### config.mk
export PLATFORM = ihp-sg13g2
export DESIGN_NAME = mcu_mbox_sram_zeroize
export DESIGN_NICKNAME = d
export VERILOG_FILES = /design/src/rtl/mcu_mbox_sram_zeroize.sv
export SDC_FILE = /design/constraint.sdc
export NUM_CORES = 1
export LEC_CHECK = 0
export CAP_MARGIN = 40
export CORE_ASPECT_RATIO = 1.5
export CORE_MARGIN = 20
export CORE_UTILIZATION = 46
export CTS_CLUSTER_DIAMETER = 100
export DETAILED_ROUTE_END_ITERATION = 6
export DONT_BUFFER_PORTS = 1
export MAX_ROUTING_LAYER = Metal4
export PLACE_DENSITY_LB_ADDON = 0.3
export SLEW_MARGIN = 20
export SYNTH_ARGS = -nofsm -noshare
export SYNTH_HDL_FRONTEND = slang
export SYNTH_SLANG_ARGS = --single-unit
export TNS_END_PERCENT = 20
### constraint.sdc
create_clock -name clk -period 1.7 [get_ports clk]
set_input_delay 0.34 -clock clk [delete_from_list [all_inputs] [get_ports clk]]
set_output_delay 0.34 -clock clk [all_outputs]
set_load 0.01 [all_outputs]
### src/rtl/mcu_mbox_sram_zeroize.sv
// mcu_mbox_sram_zeroize: sits between mcu_mbox and the mailbox SRAM.
// Passes upstream SRAM requests through while idle; on mailbox release it
// walks words 0..end writing all-zero {ecc, data} and then pulses zero_done.
// Optional feature macro: MCU_MBOX_ZERO_PREEMPT_EN (upstream preempts the walker).
module mcu_mbox_sram_zeroize #(
    parameter int unsigned MCU_MBOX_SRAM_SIZE_KB = 512,
    localparam int unsigned DEPTH  = MCU_MBOX_SRAM_SIZE_KB * 1024 / 4,
    localparam int unsigned ADDR_W = $clog2(DEPTH)
) (
    input  logic              clk,
    input  logic              rst_b,
    input  logic              zero_start,
    input  logic [ADDR_W-1:0] zero_end_addr,
    input  logic              up_cs,
    input  logic              up_we,
    input  logic [ADDR_W-1:0] up_addr,
    input  logic [38:0]       up_wdata,
    output logic              sram_cs,
    output logic              sram_we,
    output logic [ADDR_W-1:0] sram_addr,
    output logic [38:0]       sram_wdata,
    output logic              zero_in_progress,
    output logic              zero_done,
    output logic              up_blocked
);

    localparam int unsigned DATA_W = 39;

`ifdef MCU_MBOX_ZERO_PREEMPT_EN
    localparam bit PREEMPT_EN = 1'b1;
`else
    localparam bit PREEMPT_EN = 1'b0;
`endif

    localparam logic [1:0] ST_IDLE = 2'd0;
    localparam logic [1:0] ST_ZERO = 2'd1;
    localparam logic [1:0] ST_DONE = 2'd2;

    localparam logic [ADDR_W-1:0] LAST_ADDR = ADDR_W'(DEPTH - 1);

    logic [1:0]        state_q, state_d;
    logic [ADDR_W-1:0] cnt_q,   cnt_d;
    logic [ADDR_W-1:0] end_q,   end_d;

    // State, walk counter and latched end address; reset wins over everything.
    always_ff @(posedge clk) begin
        if (!rst_b) begin
            state_q <= ST_IDLE;
            cnt_q   <= '0;
            end_q   <= '0;
        end else begin
            state_q <= state_d;
            cnt_q   <= cnt_d;
            end_q   <= end_d;
        end
    end

    // Next-state logic and SRAM port muxing (passthrough is zero-latency).
    always_comb begin
        state_d          = state_q;
        cnt_d            = cnt_q;
        end_d            = end_q;
        sram_cs          = up_cs;
        sram_we          = up_we;
        sram_addr        = up_addr;
        sram_wdata       = up_wdata;
        zero_in_progress = 1'b0;
        zero_done        = 1'b0;
        up_blocked       = 1'b0;

        case (state_q)
            ST_IDLE: begin
                if (zero_start) begin
                    state_d = ST_ZERO;
                    cnt_d   = '0;
                    // Clamp so a non-power-of-two SRAM is never walked past its last word.
                    end_d   = (32'(zero_end_addr) >= DEPTH) ? LAST_ADDR : zero_end_addr;
                end
            end
            ST_ZERO: begin
                zero_in_progress = 1'b1;
                if (!(PREEMPT_EN && up_cs)) begin
                    // Zero data encodes to zero ECC, so the whole word is simply 0.
                    sram_cs    = 1'b1;
                    sram_we    = 1'b1;
                    sram_addr  = cnt_q;
                    sram_wdata = DATA_W'(0);
                    up_blocked = up_cs;
                    if (cnt_q == end_q) begin
                        state_d = ST_DONE;
                        cnt_d   = '0;
                    end else begin
                        cnt_d = cnt_q + ADDR_W'(1);
                    end
                end
            end
            ST_DONE: begin
                zero_in_progress = 1'b1;
                zero_done        = 1'b1;
                state_d          = ST_IDLE;
            end
            default: begin
                state_d = ST_IDLE;
            end
        endcase

        // Outputs read as zero while reset is held.
        if (!rst_b) begin
            sram_cs          = 1'b0;
            sram_we          = 1'b0;
            sram_addr        = '0;
            sram_wdata       = '0;
            zero_in_progress = 1'b0;
            zero_done        = 1'b0;
            up_blocked       = 1'b0;
        end
    end

endmodule

==> results of run 1 <==
==> cells in the mapped netlist <==
library cell	number
sg13g2_nand2b_1	2
sg13g2_and4_1	1
sg13g2_nand3_1	6
sg13g2_nand4_1	6
sg13g2_nor4_1	1
sg13g2_a21oi_1	39
sg13g2_nor2b_1	1
sg13g2_xor2_1	7
sg13g2_dfrbpq_1	36
sg13g2_o21ai_1	30
sg13g2_buf_2	1
sg13g2_xnor2_1	21
sg13g2_and2_1	41
sg13g2_buf_1	18
sg13g2_nor3_1	6
sg13g2_nor4_2	1
sg13g2_nor2_2	1
sg13g2_tiehi	1
sg13g2_buf_8	1
sg13g2_nand3b_1	2
sg13g2_a22oi_1	1
sg13g2_and3_1	2
sg13g2_inv_1	11
sg13g2_nand2_1	62
sg13g2_or3_1	1
sg13g2_nor2_1	18
==> where the power goes <==
part | switching [uW] | total, uW | internal (uW)
combinational | 226 | 352 | 126
sequential | 25.2 | 1230 | 1210
clock | 193 | 394 | 201
total | 444 | 1980 | 1540
==> through the flow <==
stage	total power, uW	utilization	instance area [um2]	setup slack [ns]
final	1980	0.5404	4824	0.1605
after CTS	1993	0.5404	4824	0.1454
after detailed placement	1600	0.5234	4672	0.2288
after global routing	2062	0.5404	4824	0.06062
after global placement	1594	0.5234	4672	0.2550
after floorplan	1494	-	4567	0.3199
==> worst reg2reg max path, delay by kind of cell (launching register included) <==
family / cells / stage delay (ns)
AND/OR/NAND/NOR: 3 / 0.37
AO/OA/AOI/OAI: 2 / 0.41
XOR/XNOR: 1 / 0.14
flip-flops: 1 / 0.25
buffers and inverters: 1 / 0.16
==> registers in the layout (all words and copies together) (netlist names) <==
name     count
cnt_q       17
end_q       17
state_q      2
==> cell usage in the layout, fill, tap and decap left out, types with 2 or more instances in the layout <==
master            n
sg13g2_nand2_1   62
sg13g2_and2_1    41
sg13g2_a21oi_1   39
sg13g2_dfrbpq_1  36
sg13g2_tiehi     36
sg13g2_o21ai_1   30
sg13g2_buf_1     24
sg13g2_xnor2_1   21
sg13g2_nor2_1    18
sg13g2_inv_1     15
sg13g2_buf_4      9
sg13g2_xor2_1     7
sg13g2_nand4_1    6
sg13g2_nor3_1     6
sg13g2_nand3_1    6
sg13g2_buf_8      4
sg13g2_and3_1     2
sg13g2_nand2b_1   2
sg13g2_nand3b_1   2
==> worst max path at each step <==
stage                     cells past startpoint             end  slack (ns)
after floorplan                               6  sram_wdata[28]        0.32
after detailed placement                      5        cnt_q[8]        0.23
after global placement                        5        cnt_q[6]        0.25
after global routing                          5   sram_addr[16]        0.06
after CTS                                     5   sram_addr[15]        0.15
final                                         6  sram_wdata[38]        0.16
==> area by class of cell <==
cell class	instances	area, um2
timing repair buffer	28	268.5
inverter	11	59.88
fill	525	4102
sequential	36	1764
multi-input combinational	249	2319
clock inverter	4	21.77
clock buffer	9	130.6
tie	36	261.3
==> per-layer routing <==
layer	global-route usage	vias up	share of wire	wire length, um
Metal4	0.002960	0	0.026	271
Metal2	0.1946	989	0.49	5216
Metal1	-	1142	-	-
Metal5	-	-	0	0
Metal3	0.1145	42	0.48	5129
==> kinds of logic (layout without fill, tap and decap cells) <==
family                 count (synthesis)  after routing
AND/OR/NAND/NOR                      151            151
AO/OA/AOI/OAI                         70             70
flip-flops                            36             36
buffers and inverters                 31             52
XOR/XNOR                              28             28
other                                  1             36
==> flow_results.xml, run 1 <==
<?xml version="1.0" encoding="UTF-8"?>
<metrics>
  <group name="placement">
    <metric name="placement.io_buffers" unit="">0</metric>
    <metric name="place.detailed.instances" unit="">360</metric>
    <metric name="finalWeightedCongestion" unit="">0.8708</metric>
    <metric name="dpl.hpwl" unit="mm">9.125</metric>
  </group>
  <group name="global_routing">
    <metric name="wire_length_of_the_first_global_routing_pass" unit="mm">15.44</metric>
    <metric name="initial_antenna_violation_count" unit="">0</metric>
    <metric name="global_route.usage.total" unit="">0.1050</metric>
    <metric name="sum_of_overflow_across_all_layers_after_global_routing" unit="">0</metric>
    <metric name="grt_max_degree" unit="">10</metric>
    <metric name="grt_pass1_vias" unit="">2152</metric>
  </group>
  <group name="floorplan">
    <metric name="total_die_area" unit="um2">18880</metric>
    <metric name="fp.dieW" unit="um">119.1</metric>
    <metric name="floorplan.initialDensity" unit="">0.4831</metric>
    <metric name="io-pin-count" unit="">139</metric>
    <metric name="chipHeight" unit="um">158.6</metric>
    <metric name="taps_inserted" unit="">0</metric>
    <metric name="core_region_area" unit="um2">8927</metric>
    <metric name="core.rowCount" unit="">30</metric>
  </group>
  <group name="synth">
    <metric name="yosys.area.top_type_share" unit="">0.4089</metric>
    <metric name="ys_top_cells_by_area" unit="">sg13g2_dfrbpq_1, sg13g2_nand2_1, sg13g2_and2_1</metric>
    <metric name="postSynthRegisterBits" unit="">36</metric>
    <metric name="postSynthCellCount" unit="">317</metric>
    <metric name="largest_family_of_logic_cells_by_synthesized_area" unit="">simple AND/OR/NAND/NOR gates</metric>
    <metric name="synth-simple-area-share" unit="">0.2958</metric>
    <metric name="synth_sequential_area_ratio" unit="">0.4089</metric>
    <metric name="synth_xor_xnor_area_share" unit="">0.09424</metric>
    <metric name="yosys_warnings" unit="">1</metric>
    <metric name="synth.distinct_cells" unit="">26</metric>
    <metric name="synthMuxAreaShare" unit="">0</metric>
    <metric name="synth_compound_area_frac" unit="">0.1477</metric>
    <metric name="synthDominantAreaCellType" unit="">sg13g2_dfrbpq_1</metric>
    <metric name="synth.cell_area" unit="um2">4313</metric>
    <metric name="post_synth.cell_area_avg" unit="um2">13.61</metric>
  </group>
  <group name="timing">
    <metric name="finalCritPeriodShare" unit="">0.9056</metric>
    <metric name="pins_over_their_slew_limit" unit="">0</metric>
    <metric name="finalHoldViolCount" unit="">0</metric>
    <metric name="fin_worst_hold_slack" unit="ns">0.2158</metric>
    <metric name="final.setup_skew" unit="ns">0.006372</metric>
    <metric name="final.min_clock_period" unit="ns">1.539</metric>
    <metric name="max_slew_margin" unit="">0.8372</metric>
    <metric name="worst_slew_pin_slew" unit="ns">0.4082</metric>
    <metric name="final-setup-viol-count" unit="">0</metric>
    <metric name="timing.setup.tns" unit="ns">0</metric>
    <metric name="timing.fmax" unit="MHz">649.6</metric>
    <metric name="drv_fanout" unit="">0</metric>
    <metric name="rsz_0062_raised_after_global_routing" unit="">no</metric>
  </group>
  <group name="job">
    <metric name="reported_max_cap_violation_count" unit="">0</metric>
  </group>
  <group name="route">
    <metric name="antenna_violating_nets_left" unit="">0</metric>
    <metric name="totalWireLength" unit="mm">10.62</metric>
    <metric name="via_per_inst" unit="">5.826</metric>
    <metric name="number_of_drc_violations_after_detailed_routing" unit="">0</metric>
    <metric name="via_count" unit="">2173</metric>
    <metric name="detail_route.first_pass.iterations" unit="">5</metric>
    <metric name="routed_wire_length_per_instance" unit="um">28.46</metric>
    <metric name="drt_iter0_markers" unit="">129</metric>
  </group>
  <group name="worst_setup_path">
    <metric name="cell_occurring_most_often_along_the_worst_timing_path" unit="">sg13g2_buf_8</metric>
    <metric name="critPathLaunchType" unit="">register</metric>
    <metric name="kind_of_critical_path" unit="">reg -&gt; out</metric>
    <metric name="crit_family" unit="">simple AND/OR/NAND/NOR gates</metric>
    <metric name="worst-endpoint-arrival" unit="ns">1.20</metric>
    <metric name="reg2regPathDepth" unit="">7</metric>
    <metric name="critPathMaxStageDelay" unit="ns">0.24</metric>
    <metric name="cp_cell_sequence" unit="">nor2b_1 -&gt; nor2_1 -&gt; buf_8 -&gt; buf_8 -&gt; buf_8 -&gt; and2_1</metric>
    <metric name="critPathCaptureType" unit="">output port</metric>
    <metric name="worst_setup_path_startpoint" unit="">state_q[0]</metric>
    <metric name="worstPathBufferInverterCount" unit="">3</metric>
    <metric name="worstPathMaxFanout" unit="">8</metric>
    <metric name="worstReg2RegEnd" unit="">cnt_q[8]</metric>
    <metric name="worst-endpoint-required" unit="ns">1.36</metric>
    <metric name="crit_slowest_cell" unit="">sg13g2_nor2_1</metric>
    <metric name="r2r-start" unit="">cnt_q[13]</metric>
    <metric name="ff2ff_setup_slack" unit="ns">0.25</metric>
  </group>
  <group name="cts">
    <metric name="cts.path.max_buffers" unit="">2</metric>
    <metric name="clock_latency" unit="ns">0.23</metric>
    <metric name="cts.repair.resized" unit="">0</metric>
    <metric name="htreeDepth" unit="">3</metric>
    <metric name="clock_buffer_count_from_cts" unit="">9</metric>
    <metric name="post-cts-setup-buffers" unit="">0</metric>
    <metric name="hold_buffers" unit="">0</metric>
    <metric name="cts.root.buffer_cell" unit="">sg13g2_buf_4</metric>
    <metric name="cts.sink_count" unit="">36</metric>
    <metric name="clk_pin_slew_worst_paths" unit="ns">0.04</metric>
    <metric name="cts_tree" unit="">built</metric>
  </group>
  <group name="min_path">
    <metric name="timing.hold.worst.class" unit="">in -&gt; reg</metric>
    <metric name="min_to" unit="">state_q[1]</metric>
    <metric name="min_delay_path_depth" unit="">1</metric>
    <metric name="min_from" unit="">rst_b</metric>
  </group>
  <group name="layout">
    <metric name="antenna_cells_inserted" unit="">0</metric>
    <metric name="drive_gt1_frac" unit="">0.04021</metric>
    <metric name="net_total_in_the_final_layout" unit="">449</metric>
    <metric name="final_cells" unit="">373</metric>
    <metric name="synthToLayoutAreaGrowth" unit="%">11.86</metric>
  </group>
  <group name="power">
    <metric name="power_density" unit="nW/um2">410.4</metric>
    <metric name="max-vdd-ir-drop" unit="uV">3656</metric>
    <metric name="power.static_leakage" unit="uW">0.2724</metric>
  </group>
  <group name="run_status">
    <metric name="outcome" unit="">completed</metric>
  </group>
</metrics>
No activity file was read; power rests on OpenSTA's default activity.
==> run 2, diff against run 1 <==
--- a/config.mk
+++ b/config.mk
@@ -5,8 +5,8 @@
 export SDC_FILE = /design/constraint.sdc
 export NUM_CORES = 1
 export LEC_CHECK = 0
+export ABC_AREA = 1
 export CAP_MARGIN = 40
-export CORE_ASPECT_RATIO = 1.5
 export CORE_MARGIN = 20
 export CORE_UTILIZATION = 46
 export CTS_CLUSTER_DIAMETER = 100
@@ -14,6 +14,7 @@
 export DONT_BUFFER_PORTS = 1
 export MAX_ROUTING_LAYER = Metal4
 export PLACE_DENSITY_LB_ADDON = 0.3
+export RECOVER_POWER = 25
 export SLEW_MARGIN = 20
 export SYNTH_ARGS = -nofsm -noshare
 export SYNTH_HDL_FRONTEND = slang
==> run 2 against run 1 <==
- first-iteration DRC count grew 14%
- critical path type unchanged
- global-route usage is essentially flat
- via count grew 6.6%
- register-to-register slack gained 0.06 ns
- critical path depth grew 1
- synthesized cell count grew 12%
- sequential share of layout area shrank 1.0 points
==> flow_results.xml, run 2 <==
<?xml version="1.0" encoding="UTF-8"?>
<metrics>
  <group name="placement">
    <metric name="finalWeightedCongestion" unit="">0.8254</metric>
    <metric name="placement.io_buffers" unit="">0</metric>
    <metric name="detailed_place.area" unit="um2">4810</metric>
    <metric name="preCtsSetupSlack" unit="ns">0.1776</metric>
    <metric name="dpl.hpwl" unit="mm">9.628</metric>
  </group>
  <group name="synth">
    <metric name="synth.distinct_cells" unit="">25</metric>
    <metric name="synth.cells.most_frequent" unit="">sg13g2_inv_1, sg13g2_nand2_1, sg13g2_nor2b_1, sg13g2_o21ai_1, sg13g2_dfrbpq_1</metric>
    <metric name="post_synth.cell_area_avg" unit="um2">12.75</metric>
    <metric name="yosys.area.top_type_share" unit="">0.3898</metric>
    <metric name="postSynthRegisterBits" unit="">36</metric>
    <metric name="yosys_warnings" unit="">1</metric>
    <metric name="synth_ff_type" unit="">sg13g2_dfrbpq_1</metric>
    <metric name="postSynthCellCount" unit="">355</metric>
    <metric name="synth.cell_area" unit="um2">4525</metric>
    <metric name="synthMostInstantiatedCell" unit="">sg13g2_inv_1</metric>
    <metric name="synth_sequential_area_ratio" unit="">0.3898</metric>
    <metric name="synthDominantAreaCellType" unit="">sg13g2_dfrbpq_1</metric>
    <metric name="ys_top_cells_by_area" unit="">sg13g2_dfrbpq_1, sg13g2_nor2b_1, sg13g2_o21ai_1</metric>
  </group>
  <group name="layout">
    <metric name="largest_registers" unit="">cnt_q x17, end_q x17, state_q x2</metric>
    <metric name="drive_gt1_frac" unit="">0.07353</metric>
    <metric name="final_common_cell" unit="">sg13g2_inv_1</metric>
    <metric name="n_fill_cell" unit="">572</metric>
    <metric name="antenna_cells_inserted" unit="">0</metric>
    <metric name="fin_area" unit="um2">4962</metric>
    <metric name="synthToLayoutAreaGrowth" unit="%">9.663</metric>
    <metric name="most_frequent_cells_in_the_layout" unit="">sg13g2_inv_1, sg13g2_nand2_1, sg13g2_nor2b_1, sg13g2_o21ai_1</metric>
    <metric name="net_total_in_the_final_layout" unit="">484</metric>
  </group>
  <group name="cts">
    <metric name="clock_latency" unit="ns">0.22</metric>
    <metric name="clk_pin_slew_worst_paths" unit="ns">0.04</metric>
    <metric name="cts.sink_count" unit="">36</metric>
    <metric name="cts.path.max_buffers" unit="">2</metric>
    <metric name="hold_buffers" unit="">0</metric>
    <metric name="cts.root.buffer_cell" unit="">sg13g2_buf_4</metric>
    <metric name="clock_buffer_count_from_cts" unit="">9</metric>
    <metric name="htreeDepth" unit="">3</metric>
    <metric name="cts_tree" unit="">built</metric>
  </group>
  <group name="power">
    <metric name="seq_power_share" unit="">0.652</metric>
    <metric name="clkPwrFrac" unit="">0.215</metric>
    <metric name="switching_share" unit="">0.2036</metric>
    <metric name="intPower" unit="uW">1478</metric>
    <metric name="switching_power" unit="uW">377.8</metric>
    <metric name="power_density" unit="nW/um2">374.0</metric>
    <metric name="max-vdd-ir-drop" unit="uV">4354</metric>
    <metric name="power.static_leakage" unit="uW">0.2842</metric>
    <metric name="relative_contribution_of_combinational_cells_to_total_power" unit="">0.134</metric>
  </group>
  <group name="timing">
    <metric name="worst_slew_pin_slew" unit="ns">0.3026</metric>
    <metric name="final.setup_skew" unit="ns">0.005962</metric>
    <metric name="timing.fmax" unit="MHz">632.6</metric>
    <metric name="max_slew_margin" unit="">0.8793</metric>
    <metric name="timing.setup.tns" unit="ns">0</metric>
    <metric name="finalHoldViolCount" unit="">0</metric>
    <metric name="post-route-worst-setup-slack" unit="ns">0.1193</metric>
    <metric name="finalCritPeriodShare" unit="">0.9299</metric>
    <metric name="rsz_0062_raised_after_global_routing" unit="">no</metric>
    <metric name="pins_over_their_slew_limit" unit="">0</metric>
    <metric name="final.min_clock_period" unit="ns">1.581</metric>
    <metric name="drv_fanout" unit="">0</metric>
    <metric name="final-setup-viol-count" unit="">0</metric>
  </group>
  <group name="route">
    <metric name="drt_iter0_markers" unit="">147</metric>
    <metric name="detail_route.first_pass.iterations" unit="">4</metric>
    <metric name="via_per_inst" unit="">5.679</metric>
    <metric name="totalWireLength" unit="mm">11.07</metric>
    <metric name="routed_wire_length_per_instance" unit="um">27.14</metric>
    <metric name="via_count" unit="">2317</metric>
    <metric name="number_of_drc_violations_after_detailed_routing" unit="">0</metric>
    <metric name="antenna_violating_nets_left" unit="">0</metric>
  </group>
  <group name="worst_setup_path">
    <metric name="critPathLaunchType" unit="">register</metric>
    <metric name="kind_of_critical_path" unit="">reg -&gt; out</metric>
    <metric name="crit_slowest_cell" unit="">sg13g2_dfrbpq_1</metric>
    <metric name="worst-endpoint-arrival" unit="ns">1.24</metric>
    <metric name="worst-endpoint-required" unit="ns">1.36</metric>
    <metric name="critPathMaxStageDelay" unit="ns">0.19</metric>
    <metric name="critPathCaptureType" unit="">output port</metric>
    <metric name="cp_cell_sequence" unit="">inv_1 -&gt; nor2_2 -&gt; nor2_2 -&gt; inv_1 -&gt; buf_1 -&gt; buf_2 -&gt; nor2b_1</metric>
    <metric name="reg2regPathDepth" unit="">12</metric>
    <metric name="worstPathBufferInverterCount" unit="">4</metric>
    <metric name="crit_family" unit="">buffers and inverters</metric>
    <metric name="worstPathMaxFanout" unit="">8</metric>
    <metric name="path_depth" unit="">7</metric>
  </group>
  <group name="floorplan">
    <metric name="floorplan.initialDensity" unit="">0.4843</metric>
    <metric name="io-pin-count" unit="">139</metric>
    <metric name="total_die_area" unit="um2">19370</metric>
    <metric name="fp.dieW" unit="um">139.2</metric>
    <metric name="core_region_area" unit="um2">9344</metric>
    <metric name="core.rowCount" unit="">25</metric>
    <metric name="chipHeight" unit="um">139.2</metric>
    <metric name="taps_inserted" unit="">0</metric>
  </group>
  <group name="min_path">
    <metric name="timing.hold.worst.class" unit="">in -&gt; reg</metric>
    <metric name="min_delay_path_depth" unit="">2</metric>
  </group>
  <group name="job">
    <metric name="reported_max_cap_violation_count" unit="">0</metric>
  </group>
  <group name="global_routing">
    <metric name="global_route.usage.total" unit="">0.1048</metric>
    <metric name="wire_length_of_the_first_global_routing_pass" unit="mm">16.15</metric>
    <metric name="initial_antenna_violation_count" unit="">0</metric>
    <metric name="sum_of_overflow_across_all_layers_after_global_routing" unit="">0</metric>
    <metric name="grt_pass1_vias" unit="">2336</metric>
    <metric name="grt_max_degree" unit="">24</metric>
  </group>
  <group name="run_status">
    <metric name="outcome" unit="">completed</metric>
  </group>
</metrics>
-- run 2: through the flow --
step           power (uW)  std cells    util  hold slack, ns
3_5_place_dp         1471        395  0.5148          0.2881
2_1_floorplan        1415        390       -          0.2755
4_1_cts              1870        408  0.5311          0.2104
6_report             1856        408  0.5311          0.2092
3_3_place_gp         1463        395  0.5148          0.2900
5_1_grt              1930        408  0.5311          0.2021
-- run 2: timing repair --
item                                    in CTS  in global routing
endpoints found under the setup margin       0                  8
setup buffers                                0                  0
gates resized for setup                      0                  2
-- run 2: cell type report --
class	instances	area (um2)	share of cell area
Clock buffer	9	130.6	0.02633
Clock inverter	4	21.77	0.004388
Inverter	47	259.5	0.05229
Multi-Input combinational cell	256	2379	0.4793
Sequential cell	36	1764	0.3554
Tie cell	36	261.3	0.05265
Timing Repair Buffer	20	147.0	0.02962
-- run 2: cells by family after synthesis --
family	after synthesis	synth area share
AOI/OAI and AO/OA	76	0.1575
other	1	0.001604
buffers and inverters	62	0.08300
and+or+nand+nor	164	0.3168
DFF	36	0.3898
xor gates and xnor gates	16	0.05133
-- run 2: worst paths after layout --
check / start / to / slack, ns
worst min register to register: end_q[11] / end_q[11] / 0.30
worst max register to register: cnt_q[0] / cnt_q[9] / 0.31
worst max-delay path: state_q[0] / sram_wdata[3] / 0.12
worst min-delay path: rst_b / cnt_q[12] / 0.21
-- run 2: per-layer routing --
layer   routed length (um)  up-vias  GRT usage
Metal2                5639     1043     0.1772
Metal5                   0        -          -
Metal3                5328       33     0.1292
Metal1                   -     1241          -
Metal4                 106        0          0
-- run 2: power groups by stage --
stage	sequential, uW	combinational [uW]	clock, uW
6_report	1210	248	398
2_1_floorplan	1220	197	0
3_5_place_dp	1220	247	0
5_1_grt	1210	277	442
4_1_cts	1210	248	413
3_3_place_gp	1220	240	0
